`src/rtl/aes_key_expand_ctrl.sv`:
```
// -----------------------------------------------------------------------------
// aes_key_expand_ctrl
//
// Word-serial AES-128 key-expansion sequencer. Loads a 128-bit cipher key,
// presents round key 0, then builds each following round key one 32-bit word
// per cycle, in place, using a shared external combinational S-box for
// SubWord(RotWord(w3)) and an internal Rcon table indexed by the round counter.
// Round keys 0..NUM_ROUNDS are handed to the cipher over a valid/ready
// handshake.
//
// Ports:
//   clk       in   system clock, rising edge
//   rst_n     in   synchronous active-low reset
//   start     in   begin expansion (ignored unless IDLE)
//   key_in    in   cipher key, bits 127:96 are w0, sampled on accepted start
//   sbox_in   out  RotWord(w3) toward the shared S-box
//   sbox_out  in   SubWord(sbox_in), same cycle
//   rk_valid  out  round key available
//   rk_ready  in   consumer accepts the round key
//   rk_round  out  index of the presented round key (0..10)
//   rk_data   out  round key {w0,w1,w2,w3}
//   busy      out  high in every state except IDLE
//   done      out  one-cycle pulse after the last round key is accepted
//   abort     in   (only with AES_KEY_EXPAND_ABORT_EN) return to IDLE
//
// Optional feature macro: AES_KEY_EXPAND_ABORT_EN adds the abort input.
//
// state | meaning
// IDLE  | waiting for start, outputs quiet
// EMIT  | round key presented, waiting for rk_ready
// GEN   | building next round key, word idx 0..3, one per cycle
// DONE  | one-cycle done pulse, then IDLE
// -----------------------------------------------------------------------------

module aes_rcon (
    input  logic [3:0] round,
    output logic [7:0] rcon
);
    always_comb begin
        case (round)
            4'd0:    rcon = 8'h01;
            4'd1:    rcon = 8'h02;
            4'd2:    rcon = 8'h04;
            4'd3:    rcon = 8'h08;
            4'd4:    rcon = 8'h10;
            4'd5:    rcon = 8'h20;
            4'd6:    rcon = 8'h40;
            4'd7:    rcon = 8'h80;
            4'd8:    rcon = 8'h1b;
            4'd9:    rcon = 8'h36;
            default: rcon = 8'h00;
        endcase
    end
endmodule

module aes_key_expand_ctrl #(
    parameter int WORD       = 32,
    parameter int SENTENCE   = 128,
    parameter int NUM_ROUNDS = 10
) (
    input  logic                clk,
    input  logic                rst_n,
    input  logic                start,
    input  logic [SENTENCE-1:0] key_in,
    output logic [WORD-1:0]     sbox_in,
    input  logic [WORD-1:0]     sbox_out,
    output logic                rk_valid,
    input  logic                rk_ready,
    output logic [3:0]          rk_round,
    output logic [SENTENCE-1:0] rk_data,
    output logic                busy,
    output logic                done
`ifdef AES_KEY_EXPAND_ABORT_EN
    ,
    input  logic                abort
`endif
);

    typedef enum logic [1:0] {IDLE, EMIT, GEN, DONE} state_t;

    state_t          state, state_nxt;
    logic [WORD-1:0] w0, w1, w2, w3;
    logic [WORD-1:0] w0_nxt, w1_nxt, w2_nxt, w3_nxt;
    logic [3:0]      round_nxt;
    logic [1:0]      idx, idx_nxt;
    logic [3:0]      rcon_round;
    logic [7:0]      rcon_out;
    logic            abort_req;

`ifdef AES_KEY_EXPAND_ABORT_EN
    assign abort_req = abort;
`else
    assign abort_req = 1'b0;
`endif

    // Rcon index is parked at 0 while idle so the table never sees a stale round.
    assign rcon_round = busy ? rk_round : 4'd0;

    aes_rcon u_rcon (
        .round (rcon_round),
        .rcon  (rcon_out)
    );

    assign sbox_in = {w3[WORD-9:0], w3[WORD-1 -: 8]};
    assign rk_data = {w0, w1, w2, w3};

    always_ff @(posedge clk) begin
        if (!rst_n) begin
            state    <= IDLE;
            w0       <= '0;
            w1       <= '0;
            w2       <= '0;
            w3       <= '0;
            rk_round <= '0;
            idx      <= '0;
        end else begin
            state    <= state_nxt;
            w0       <= w0_nxt;
            w1       <= w1_nxt;
            w2       <= w2_nxt;
            w3       <= w3_nxt;
            rk_round <= round_nxt;
            idx      <= idx_nxt;
        end
    end

    always_comb begin
        state_nxt = state;
        w0_nxt    = w0;
        w1_nxt    = w1;
        w2_nxt    = w2;
        w3_nxt    = w3;
        round_nxt = rk_round;
        idx_nxt   = idx;
        rk_valid  = (state == EMIT);
        busy      = (state != IDLE);
        done      = (state == DONE);

        case (state)
            IDLE: begin
                if (start) begin
                    w0_nxt    = key_in[SENTENCE-1 -: WORD];
                    w1_nxt    = key_in[SENTENCE-WORD-1 -: WORD];
                    w2_nxt    = key_in[SENTENCE-2*WORD-1 -: WORD];
                    w3_nxt    = key_in[SENTENCE-3*WORD-1 -: WORD];
                    round_nxt = 4'd0;
                    state_nxt = EMIT;
                end
            end
            EMIT: begin
                // abort wins over a same-cycle handshake
                if (abort_req) begin
                    state_nxt = IDLE;
                end else if (rk_ready) begin
                    if (rk_round == 4'(NUM_ROUNDS)) begin
                        state_nxt = DONE;
                    end else begin
                        idx_nxt   = 2'd0;
                        state_nxt = GEN;
                    end
                end
            end
            GEN: begin
                if (abort_req) begin
                    state_nxt = IDLE;
                end else begin
                    idx_nxt = idx + 2'd1;
                    case (idx)
                        2'd0: w0_nxt = w0 ^ sbox_out ^ {rcon_out, {(WORD-8){1'b0}}};
                        2'd1: w1_nxt = w1 ^ w0;
                        2'd2: w2_nxt = w2 ^ w1;
                        default: begin
                            w3_nxt    = w3 ^ w2;
                            round_nxt = rk_round + 4'd1;
                            state_nxt = EMIT;
                        end
                    endcase
                end
            end
            default: begin
                state_nxt = IDLE;
            end
        endcase
    end

endmodule

```
`config.mk`:
```
export PLATFORM = ihp-sg13g2
export DESIGN_NAME = aes_key_expand_ctrl
export DESIGN_NICKNAME = d
export VERILOG_FILES = /design/src/rtl/aes_key_expand_ctrl.sv
export SDC_FILE = /design/constraint.sdc
export NUM_CORES = 1
export LEC_CHECK = 0
export BUFFER_PORTS_ARGS = -buffer_cell sg13g2_buf_2
export CAP_MARGIN = 10
export CORE_MARGIN = 20
export CORE_UTILIZATION = 45
export DETAILED_ROUTE_END_ITERATION = 7
export PLACE_DENSITY = 0.83
export SKIP_CTS_REPAIR_TIMING = 1
export SLEW_MARGIN = 25
export SYNTH_ARGS = -nofsm -noshare
export SYNTH_HDL_FRONTEND = slang
export SYNTH_SLANG_ARGS = --single-unit
```
`constraint.sdc`:
```
create_clock -name clk -period 1.2 [get_ports clk]
set_input_delay 0.36 -clock clk [delete_from_list [all_inputs] [get_ports clk]]
set_output_delay 0.36 -clock clk [all_outputs]
set_load 0.05 [all_outputs]
```
## Word-level counts from Yosys, hierarchy flattened

Memories as Yosys holds them, arrays and structs flattened.
Index checks and enable logic that the tools add are counted.

- Bits in registers: 136
- Memory bits (read-only): 128
- Bits of input ports: 164
- Memories kept: 1

- Add/sub/neg operators: 2
- Eq/ne operators: 13
- Mux-type cells: 24
- Bitwise logic cells: 5
- Reduce and logical (&&, ||, !) cells: 12

Memories:

| name | depth | bits a word | rd ports | clocked after memory_dff | write ports | line | RTL |
|---|---|---|---|---|---|---|---|
| (no name shown) | 16 | 8 | 1 | 0 | 0 | 40 | `case (round)` |

Operator list:

| operator | count |
|---|---|
| 32-bit two-way mux | 8 |
| 32-bit case mux with 2 select lines | 4 |
| 32-bit bitwise XOR | 5 |
| 3-bit AND reduction | 6 |
| 4-bit two-way mux | 3 |
| 2-bit inequality test, second input constant | 6 |
| 2-bit two-way mux | 5 |
| 4-bit case mux with 2 select lines | 1 |
| 2-bit == test, second input constant | 3 |
| 2-bit case mux with 3 select lines | 1 |
| 2-bit nonzero test | 3 |
| 4-bit by 1-bit adder with 4-bit output, second input constant | 1 |
| 2-bit by 1-bit == test with 1-bit output, second input constant | 2 |
| 4-bit == test, second input constant | 1 |
| 2-bit logical NOT | 2 |
| 2-bit case mux with 2 select lines | 1 |
| 3-bit OR reduction | 1 |
| 2-bit by 1-bit adder with 2-bit output, second input constant | 1 |
| 2-bit by 1-bit inequality test with 1-bit output, second input constant | 1 |
| 1-bit two-way mux | 1 |

## Depth between registers and ports, before layout

Gate-level depths: netlist of the first run.
An unclocked memory read counts as a cell.

- Depth after elaboration: 6
- Depth in mapped cells: 9
- Depth with buffers taken out: 5

## Modules after synthesis

From an unflattened synthesis of the first run, not the netlist that was laid out.

- Cell total of the unflattened synthesis: 1,187
- Area, all modules: 16,458.0 µm²

By module, submodules not included:

| module | times used | cells each | area each (µm²) | seq. area each (µm²) |
|---|---|---|---|---|
| aes_key_expand_ctrl | 1 | 1,166 | 16,274.8 | 6,662.5 |
| aes_rcon | 1 | 21 | 183.3 | 0.0 |

## Worst setup path after synthesis of the first run

No wires, ideal clock.

- Path kind: reg2reg
- Start: register state[1]
- End: register idx[1]
- Library setup time: 0.126 ns
- Data arrival time: 1.118 ns
- Required time: 1.074 ns
- Slack: -0.044 ns
- Cell stages (with the launch flop): 8
- Buffers on the path: 2
- Cell sequence: dfrbpq_1 buf_8 buf_2 nor2b_1 and2_1 o21ai_1 o21ai_1 a21oi_1

- Cells in the longest elaborated chain, start to end: 3

Ends and longest elaborated chain:

| what | line | RTL |
|---|---|---|
| from (decl) | 81 | `state_t state, state_nxt;` |
| from (signal assigned) | 117 | `state <= state_nxt;` |
| 2-bit by 1-bit == test with 1-bit output (*) | - |  |
| net rk_valid | 67 | `output logic rk_valid,` |
| 2-bit inequality test (no source line), or another cell as far along | - |  |
| 3-bit AND reduction (no source line) | - |  |
| to (signal assigned) | 123 | `idx <= idx_nxt;` |
| to (decl) | 85 | `logic [1:0] idx, idx_nxt;` |

The timed path passes the listed nets; every way through them passes the cells marked *.
A chain may end at the register's enable or synchronous reset.

## Worst setup path after layout of the first run

- Start: register state[0]
- End: output port done

- Cells in the longest elaborated chain, start to end: 1

Ends and longest elaborated chain:

| what | line | RTL |
|---|---|---|
| 2-bit == test | 137 | `done = (state == DONE);` |
| to (decl) | 72 | `output logic done` |

No other way between the ends.

==> results of run 1 <==
[final cells by class]
cell class | instances | area (sq um)
Tie cell | 136 | 987
Sequential cell | 136 | 6690
Timing Repair Buffer | 556 | 6300
Inverter | 49 | 269
Clock inverter | 8 | 43.5
Multi-Input combinational cell | 760 | 7270
Fill cell | 1569 | 10400
Clock buffer | 49 | 1500
[placed cells by master (no fill, tap or decap), types with 13 or more instances in the layout]
master,instances
nor3_1,32
inv_1,56
nand3_1,24
o21ai_1,200
a21oi_2,22
a21oi_1,82
buf_8,81
buf_4,48
tiehi,136
a22oi_1,81
or2_1,60
buf_1,114
buf_16,30
buf_2,332
dfrbpq_2,13
nor2_1,113
a221oi_1,15
and2_1,58
dfrbpq_1,123
[routing by layer]
metal	vias up	global-route usage (%)	wire length (microns)
Metal5	-	0	37
Metal4	2	0.173	2540
Metal3	446	17.4	19500
Metal2	4518	30.5	25300
Metal1	4945	-	-
[critical path, delay by kind of cell (launching register included)]
family | cells | cell delay [ns]
buffers and inverters | 4 | 0.32
flip-flops | 1 | 0.19
AND/OR/NAND/NOR | 1 | 0.07
[power by group]
part	switching (mW)	internal, mW	total (mW)
logic	1.70	1.22	2.92
clock network	1.70	3.97	5.67
registers	0.282	6.59	6.87
[kinds of logic after synthesis]
family / Yosys count
buffers and inverters: 169
other: 1
and+or+nand+nor: 346
xor gates and xnor gates: 4
AOI/OAI and AO/OA: 406
DFF: 136
muxes: 4
[registers in the layout, summed over array words and instances, names as in the netlist]
| register | count |
|---|---|
| w1 | 32 |
| w0 | 32 |
| w2 | 32 |
| idx | 2 |
| state | 2 |
| rk_round | 4 |
| w3 | 32 |
[path summary, 6_finish.rpt]
check	cells after the start	to	slack, ns
max	5	done	-0.1
min	3	w3[29]$_SDFFE_PN0P_	0.24
min reg2reg	2	w3[27]$_SDFFE_PN0P_	0.32
max reg2reg	9	w0[31]$_SDFFE_PN0P_	-0.06
==> flow_summary_export.csv, run 1 <==
group,metric,value,unit
run_status,status,"finished, violations left",
run_status,violated_checks,"fanout limit, setup timing",
synthesis,simple_gate_share_of_the_synthesized_area,19.6,%
setup_path,start_kind,"flop",
route,drtPass1Iterations,6,
global_routing,first_global_vias,9357,
sta,hold_violations,0,
setup_path,timing.critical_path.from,"state[0]$_SDFFE_PN0P_",
setup_path,worst-endpoint-arrival,0.94,ns
sta,max_fanout_violation_count,1,
placement,dp_worst_setup_slack,-0.118,ns
die,fp-row-count,48,
global_routing,grt_max_degree,17,
setup_path,path_common_cell,"buf_8",
sta,grt_setup_unrepaired,"true",
sta,setup_violations,58,
synthesis,yosysMostFrequentCell,"o21ai_1",
final_layout,final_util,69.0,%
synthesis,yosysSeqAreaShare,43.4,%
worst_hold_path,holdCritStartpoint,"key_in[29]",
route,route.antenna.remaining_nets,0,
synthesis,synth-warning-count,1,
setup_path,worst_r2r_startpoint,"state[1]$_SDFFE_PN0P_",
route,number_of_vias_per_cell,5.85,
final_layout,nets,1852,
sta,timing.max_slew.rel_slack,91.5,%
power,power.ir.vdd_worst,15.6,mV
sta,fin_tns_setup,-1.33,ns
route,detailedRoute.firstIterationViolations,620,
power,power.density_cell_area,670,nW/um^2
sta,skew,0.00778,ns
placement,io_buffers,330,
die,num_io_pins,331,
sta,min_period,1.30,ns
synthesis,post_synth_main_area_contributors,"dfrbpq_1 (43%), o21ai_1 (12%), a21oi_1 (6.1%), nor2_1 (5.8%), a22oi_1 (5.7%)",
synthesis,synth.top_cell.area_share,43.4,%
sta,holdWs,0.241,ns
worst_hold_path,timing.hold.worst.class,"in -> reg",
sta,finalWorstSetupSlack,-0.0977,ns
synthesis,post_synth.cell_area_avg,14.4,sq um
run,maxCapViolCount,0,
setup_path,cp_slowest_cell,"dfrbpq_2",
cts,clk-insertion-delay-late,0.37,ns
cts,cts_tree,"done",
global_routing,track_usage,11.6,%
placement,place.gp.congestion,0.604,
cts,cts_made_buffers,49,
global_routing,grt_antenna_before_repair,0,
cts,cts_buffer_depth,3,
sta,finalMaxSlewViolations,0,
setup_path,worstSetupEndpointType,"output pin",
placement,place_hpwl,37.3,mm
synthesis,main_combinational_cell_family_by_area_after_synthesis,"compound AO/OA/AOI/OAI gates",
die,die_w,225,microns
final_layout,drive_above_1_share,32.5,%
final_layout,synthToLayoutAreaGrowth,50.1,%
placement,placed_cells_incl_taps,1620,
synthesis,cell_area_synth,15400,sq um
synthesis,post_synth_inst_count,1066,
synthesis,ys_seq_elements,136,
setup_path,timing.critical_path.cells,"buf_8 > inv_1 > buf_2 > nor2_2 > buf_8",
die,num_tap_cells,0,
power,post-layout-total-power,15.5,mW
final_layout,num_antenna_cells,0,
final_layout,fin_area,23100,sq um
die,core_region_area,33400,sq um
cts,clock_root_buffer,"buf_8",
synthesis,share_of_the_synthesized_area_in_compound_gates_ao_oa_aoi_oai,25.6,%
synthesis,ys_types,34,
route,route.vias.total,9911,
setup_path,crit_fanout,8,
cts,cts_htree_levels,5,
placement,place_area,20200,sq um
route,routed_wire_length_per_instance,28.0,microns
power,leakagePower,858,nW
setup_path,worst-endpoint-required,0.84,ns
setup_path,timing.critical_path.slowest_cell_delay,0.19,ns
route,drcViolationCount,0,
cts,clkSinkCount,136,
sta,tightestPinTransition,0.213,ns
sta,clock.fmax,771,MHz
sta,final.period_utilization,108,%
synthesis,synth_largest_area_cell,"dfrbpq_1",
synthesis,yosys-mux-area-fraction,0.473,%
die,initial_core_util,45.9,%
setup_path,timing.setup.critical_path_class,"reg -> out",
die,die-area,50500,sq um
global_routing,grt_first_pass_wirelength,68.6,mm
die,die_h,225,microns
final_layout,fin_cells,1694,
synthesis,synthXorXnorAreaFrac,0.378,%
route,drt_wl_total,47.4,mm
global_routing,global_route.overflow_total,0,
synthesis,cell_types_with_the_highest_counts_after_synthesis,"o21ai_1 (200), dfrbpq_1 (136), nor2_1 (122), a21oi_1 (104), a22oi_1 (81)",
cts,clk_pin_slew_worst_paths,0.02,ns
synthesis,synth_top_flop_cell,"dfrbpq_1",
Power figures use the tool's default switching activity.
==> inputs of run 2 (changes only) <==
- BUFFER_PORTS_ARGS: -buffer_cell sg13g2_buf_2 -> -buffer_cell sg13g2_buf_4
- TNS_END_PERCENT: not set -> 1
==> run 2 against run 1 <==
  * The run still ends with fanout limit, setup timing unresolved
  * Critical path depth down 1
  * Sequential power about the same
  * Non-clock buffer count down 13
  * Register-to-register slack about the same
  * Flip-flop and latch count unchanged
  * Combinational power up 2%
  * Global-route usage up 0.38 points
==> flow_summary_export.csv, run 2 (synthesis gave the netlist of run 1 again) <==
group,metric,value,unit
setup_path,worst-endpoint-arrival,0.93,ns
cts,clk-insertion-delay-late,0.38,ns
power,power_frac_seq,44.3,%
sta,setup_violations,19,
placement,place.gp.congestion,0.603,
final_layout,nets,1839,
final_layout,drive_above_1_share,31.5,%
route,number_of_vias_per_cell,5.79,
setup_path,worst-endpoint-required,0.84,ns
die,initial_core_util,45.9,%
sta,timing.max_slew.rel_slack,90.4,%
global_routing,grt_antenna_before_repair,0,
placement,io_buffers,330,
cts,cts_buffer_depth,3,
sta,max_fanout_violation_count,1,
sta,min_period,1.29,ns
setup_path,reg2regPathDepth,9,
sta,skew,0.0159,ns
power,power.density_cell_area,647,nW/um^2
final_layout,layout.area.seq,6700,sq um
sta,finalWorstSetupSlack,-0.0939,ns
die,die_w,225,microns
cts,clock_root_buffer,"buf_8",
setup_path,timing.reg2reg.setup_slack,-0.06,ns
die,fp-row-count,48,
final_layout,final_util,71.9,%
power,switchingPower,3.66,mW
global_routing,track_usage,12.0,%
route,detailedRoute.firstIterationViolations,639,
power,switching_share,23.5,%
power,p_clk_share,36.5,%
final_layout,num_antenna_cells,0,
setup_path,timing.critical_path.cells,"buf_8 > buf_8 > nor2b_2 > buf_8",
route,drt_wl_total,47.2,mm
cts,clk_pin_slew_worst_paths,0.02,ns
run_status,status,"finished, violations left",
final_layout,fin_cells,1681,
cts,clkSinkCount,136,
final_layout,combined_area_of_the_multi_input_logic_cells,7180,sq um
sta,finalMaxSlewViolations,0,
cts,cts_htree_levels,5,
cts,cts_made_buffers,49,
sta,grt_setup_unrepaired,"true",
global_routing,grt_max_degree,17,
placement,place_hpwl,38.7,mm
die,die_h,225,microns
sta,fin_tns_setup,-0.518,ns
global_routing,first_global_vias,9478,
setup_path,timing.setup.critical_path_class,"reg -> out",
worst_hold_path,timing.hold.worst.class,"in -> reg",
setup_path,cp_slowest_cell,"dfrbpq_2",
cts,cts_tree,"done",
power,post-layout-total-power,15.6,mW
sta,holdWs,0.234,ns
route,routed_wire_length_per_instance,28.1,microns
setup_path,last_element_of_the_critical_path,"rk_valid",
setup_path,worstSetupEndpointType,"output pin",
final_layout,synthToLayoutAreaGrowth,56.6,%
setup_path,start_kind,"flop",
route,route.antenna.remaining_nets,0,
power,leakagePower,818,nW
power,power.combinational.fraction,19.2,%
setup_path,worst_r2r_startpoint,"state[1]$_SDFFE_PN0P_",
run,maxCapViolCount,0,
sta,tightestPinTransition,0.240,ns
sta,clock.fmax,773,MHz
global_routing,global_route.overflow_total,0,
die,num_io_pins,331,
power,internal_power,11.9,mW
final_layout,fill_cells,1538,
route,drcViolationCount,0,
final_layout,final_cell_mix,"buf_4 (339), o21ai_1 (200), tiehi (136)",
setup_path,path_common_cell,"buf_8",
run_status,violated_checks,"fanout limit, setup timing",
placement,dp_worst_setup_slack,-0.104,ns
power,power.ir.vdd_worst,24.7,mV
sta,hold_violations,0,
sta,final.period_utilization,108,%
global_routing,grt_first_pass_wirelength,70.1,mm
setup_path,crit_fanout,6,
die,core_region_area,33400,sq um
placement,placed_cells_incl_taps,1620,
die,num_tap_cells,0,
die,die-area,50500,sq um
route,route.vias.total,9726,
setup_path,timing.critical_path.slowest_cell_delay,0.19,ns
final_layout,fin_area,24100,sq um
setup_path,worstReg2RegEnd,"w1[27]$_SDFFE_PN0P_",
placement,place_area,22000,sq um
final_layout,mostFrequentLayoutCell,"buf_4",
route,drtPass1Iterations,4,
setup_path,timing.critical_path.from,"state[0]$_SDFFE_PN0P_",
==> run 2: cell count changes in the layout (fill, tap and decap cells not counted), moves of 7 or more <==
cell,change
buf_2,-298
buf_4,+291
dfrbpq_1,-7
dfrbpq_2,+7
a21oi_1,+22
buf_16,-12
a21oi_2,-22
nor2_2,+14
nor2_1,-14
==> run 2: worst min path at each step <==
| stage | startpoint | end | slack [ns] | depth (start not counted) |
|---|---|---|---|---|
| CTS | key_in[21] | w3[21]$_SDFFE_PN0P_ | 0.22 | 3 |
| global route | key_in[26] | w3[26]$_SDFFE_PN0P_ | 0.19 | 3 |
| global placement | w3[25]$_SDFFE_PN0P_ | w3[25]$_SDFFE_PN0P_ | 0.31 | 2 |
| finish | key_in[21] | w3[21]$_SDFFE_PN0P_ | 0.23 | 3 |
| floorplan | idx[0]$_SDFFE_PN0P_ | idx[0]$_SDFFE_PN0P_ | 0.36 | 3 |
| detailed placement | w3[21]$_SDFFE_PN0P_ | w3[21]$_SDFFE_PN0P_ | 0.32 | 2 |
==> run 2: cell type report <==
cell class                      count  area share (%)
Sequential cell                   136            27.8
Inverter                           49            1.12
Multi-Input combinational cell    760            29.8
Clock inverter                      8           0.181
Clock buffer                       49            6.25
Tie cell                          136            4.10
Timing Repair Buffer              543            30.6
==> run 2: power groups by stage <==
stage	sequential [mW]	combinational [mW]	clock (mW)
6_report	6.89	2.99	5.67
5_1_grt	6.93	3.18	5.96
4_1_cts	6.86	2.89	5.72
3_5_place_dp	6.90	2.88	0
3_3_place_gp	6.89	2.82	0
2_1_floorplan	7.32	1.13	0
==> run 2: per-layer routing <==
metal	track usage [%]	up-vias	wire length (microns)
Metal5	0	-	6
Metal4	0.362	2	2360
Metal3	18.3	380	19900
Metal2	30.8	4426	25000
Metal1	-	4918	-
==> run 2: worst max-delay path: cells and delay by family, from the launching register on <==
kind,cells,cell delay (ns)
flops,1,0.19
simple gates,1,0.12
buf+inv,3,0.26
==> inputs of run 3 (changes only) <==
- GPL_TIMING_DRIVEN: not set -> 0
==> run 3 against run 2 <==
  * The flow still finishes with violations (fanout limit, setup timing)
  * Clock power is 0.7% higher
  * Global-route usage is 2.0 points higher
  * Flip-flop and latch count stayed put
  * Critical path type unchanged
  * Largest power group unchanged
==> flow_summary_export.csv, run 3 (synthesis gave the netlist of run 1 again) <==
group,metric,value,unit
run_status,status,"finished, violations left",
run_status,violated_checks,"fanout limit, setup timing",
route,route.vias.total,10400,
cts,cts_htree_levels,5,
run,maxCapViolCount,0,
route,number_of_vias_per_cell,6.18,
final_layout,num_antenna_cells,0,
route,route.antenna.remaining_nets,0,
route,routed-wl-metal3,24.3,mm
placement,dp_worst_setup_slack,-0.820,ns
final_layout,combined_area_of_the_multi_input_logic_cells,7390,sq um
cts,clkSinkCount,136,
sta,skew,0.00832,ns
setup_path,timing.setup.critical_path_class,"reg -> out",
route,drt_wl_total,57.2,mm
power,power.density_cell_area,635,nW/um^2
setup_path,worstSetupEndpointType,"output pin",
power,post-layout-total-power,16.0,mW
final_layout,synthToLayoutAreaGrowth,64.0,%
final_layout,fin_area,25200,sq um
final_layout,layout.area.seq,6730,sq um
cts,clk_pin_slew_worst_paths,0.03,ns
setup_path,worstReg2RegEnd,"w3[19]$_SDFFE_PN0P_",
cts,cts_buffer_depth,3,
worst_hold_path,holdCritStartpoint,"rst_n",
global_routing,track_usage,14.1,%
global_routing,grt_antenna_before_repair,0,
placement,place_area,21700,sq um
final_layout,nets,1839,
sta,final.period_utilization,114,%
sta,finalWorstSetupSlack,-0.167,ns
setup_path,crit_fanout,8,
die,num_tap_cells,0,
route,routed_metal2_length,27.6,mm
sta,finalMaxSlewViolations,0,
placement,place.gp.congestion,0.597,
setup_path,start_kind,"flop",
setup_path,reg2regPathDepth,12,
die,die_h,225,microns
route,route.metal4.wl,5.18,mm
die,die-area,50500,sq um
route,drcViolationCount,0,
worst_hold_path,hold_worst_path_end,"w1[0]$_SDFFE_PN0P_",
sta,timing.max_slew.rel_slack,89.4,%
route,routed_wire_length_per_instance,34.0,microns
cts,cts_tree,"done",
die,die_w,225,microns
global_routing,grt_first_pass_wirelength,78.7,mm
sta,tightestPinTransition,0.266,ns
die,num_io_pins,331,
final_layout,fill_cells,1420,
cts,cts_made_buffers,49,
setup_path,timing.reg2reg.setup_slack,-0.17,ns
sta,setup_violations,134,
sta,grt_setup_unrepaired,"true",
sta,clock.fmax,732,MHz
final_layout,final_util,75.3,%
route,detailedRoute.firstIterationViolations,829,
placement,io_buffers,328,
setup_path,worst-endpoint-required,0.84,ns
sta,hold_violations,0,
setup_path,worst_r2r_startpoint,"state[1]$_SDFFE_PN0P_",
power,power.ir.vdd_worst,11.8,mV
setup_path,worst-endpoint-arrival,1.01,ns
worst_hold_path,timing.hold.worst.class,"in -> reg",
final_layout,final_cell_mix,"buf_4 (361), o21ai_1 (200), tiehi (136)",
final_layout,drive_above_1_share,37.7,%
die,fp-row-count,48,
final_layout,mostFrequentLayoutCell,"buf_4",
placement,place_hpwl,45.9,mm
sta,holdWs,0.212,ns
global_routing,global_route.overflow_total,0,
die,initial_core_util,45.9,%
global_routing,grt_max_degree,17,
sta,min_period,1.37,ns
power,leakagePower,786,nW
route,drtPass1Iterations,5,
cts,clk-insertion-delay-late,0.37,ns
cts,clock_root_buffer,"buf_8",
worst_hold_path,hold_depth,2,
sta,max_fanout_violation_count,1,
global_routing,first_global_vias,9669,
die,core_region_area,33400,sq um
==> run 3: cell count changes in the layout (fill, tap and decap cells not counted), moves of 4 or more <==
| cell | before | now |
|---|---|---|
| nor3_1 | 33 | 22 |
| buf_4 | 339 | 361 |
| a21oi_2 | 0 | 11 |
| buf_1 | 117 | 72 |
| dfrbpq_1 | 116 | 98 |
| buf_16 | 18 | 35 |
| nor3_2 | 2 | 13 |
| a21oi_1 | 104 | 93 |
| buf_8 | 84 | 88 |
| nor2_2 | 24 | 40 |
| nor2_1 | 99 | 83 |
| dfrbpq_2 | 20 | 38 |
==> run 3: metrics by stage <==
stage,std cells,setup TNS (ns)
after floorplan,1201,0
after global placement,1529,-13.66
after detailed placement,1612,-77.83
after CTS,1669,-79.12
after global routing,1681,-20.30
final,1681,-12.50
==> run 3: worst max-delay path by stage <==
| stage | from | end | cells past startpoint |
|---|---|---|---|
| floorplan | rk_round[3]$_SDFFE_PN0P_ | w0[29]$_SDFFE_PN0P_ | 6 |
| global placement | rst_n | w2[9]$_SDFFE_PN0P_ | 5 |
| detailed placement | state[1]$_SDFFE_PN0P_ | w3[10]$_SDFFE_PN0P_ | 13 |
| CTS | state[1]$_SDFFE_PN0P_ | w3[10]$_SDFFE_PN0P_ | 13 |
| global route | state[1]$_SDFFE_PN0P_ | w3[13]$_SDFFE_PN0P_ | 12 |
| finish | state[1]$_SDFFE_PN0P_ | rk_valid | 5 |
==> run 3: critical path: stages, from the launching register on <==
cell and delay [ns]:
dfrbpq_2 0.20, buf_16 0.09, buf_8 0.08, buf_16 0.07, nor2b_2 0.07, buf_8 0.11
==> run 3: routing by layer <==
layer / share of wire, % / global-route usage [%] / vias up
Metal2: 48 / 35.0 / 4834
Metal1: - / - / 4910
Metal5: 0.096 / 0 / -
Metal3: 43 / 21.8 / 638
Metal4: 9.1 / 0.975 / 10
==> run 3: power breakdown <==
group / internal, mW / total, mW / switching, mW
clock network: 3.97 / 5.71 / 1.74
registers: 6.61 / 6.89 / 0.288
logic: 1.54 / 3.40 / 1.85
==> run 3: cell type report <==
cell class	instances	share of cell area, %
multi-input cells	760	29.3
flip-flops and latches	136	26.7
repair buffers	425	26.5
plain buffers	118	6.27
clock buffers	49	5.97
tie cells	136	3.92
inverters	49	1.17
clock inverters	8	0.173
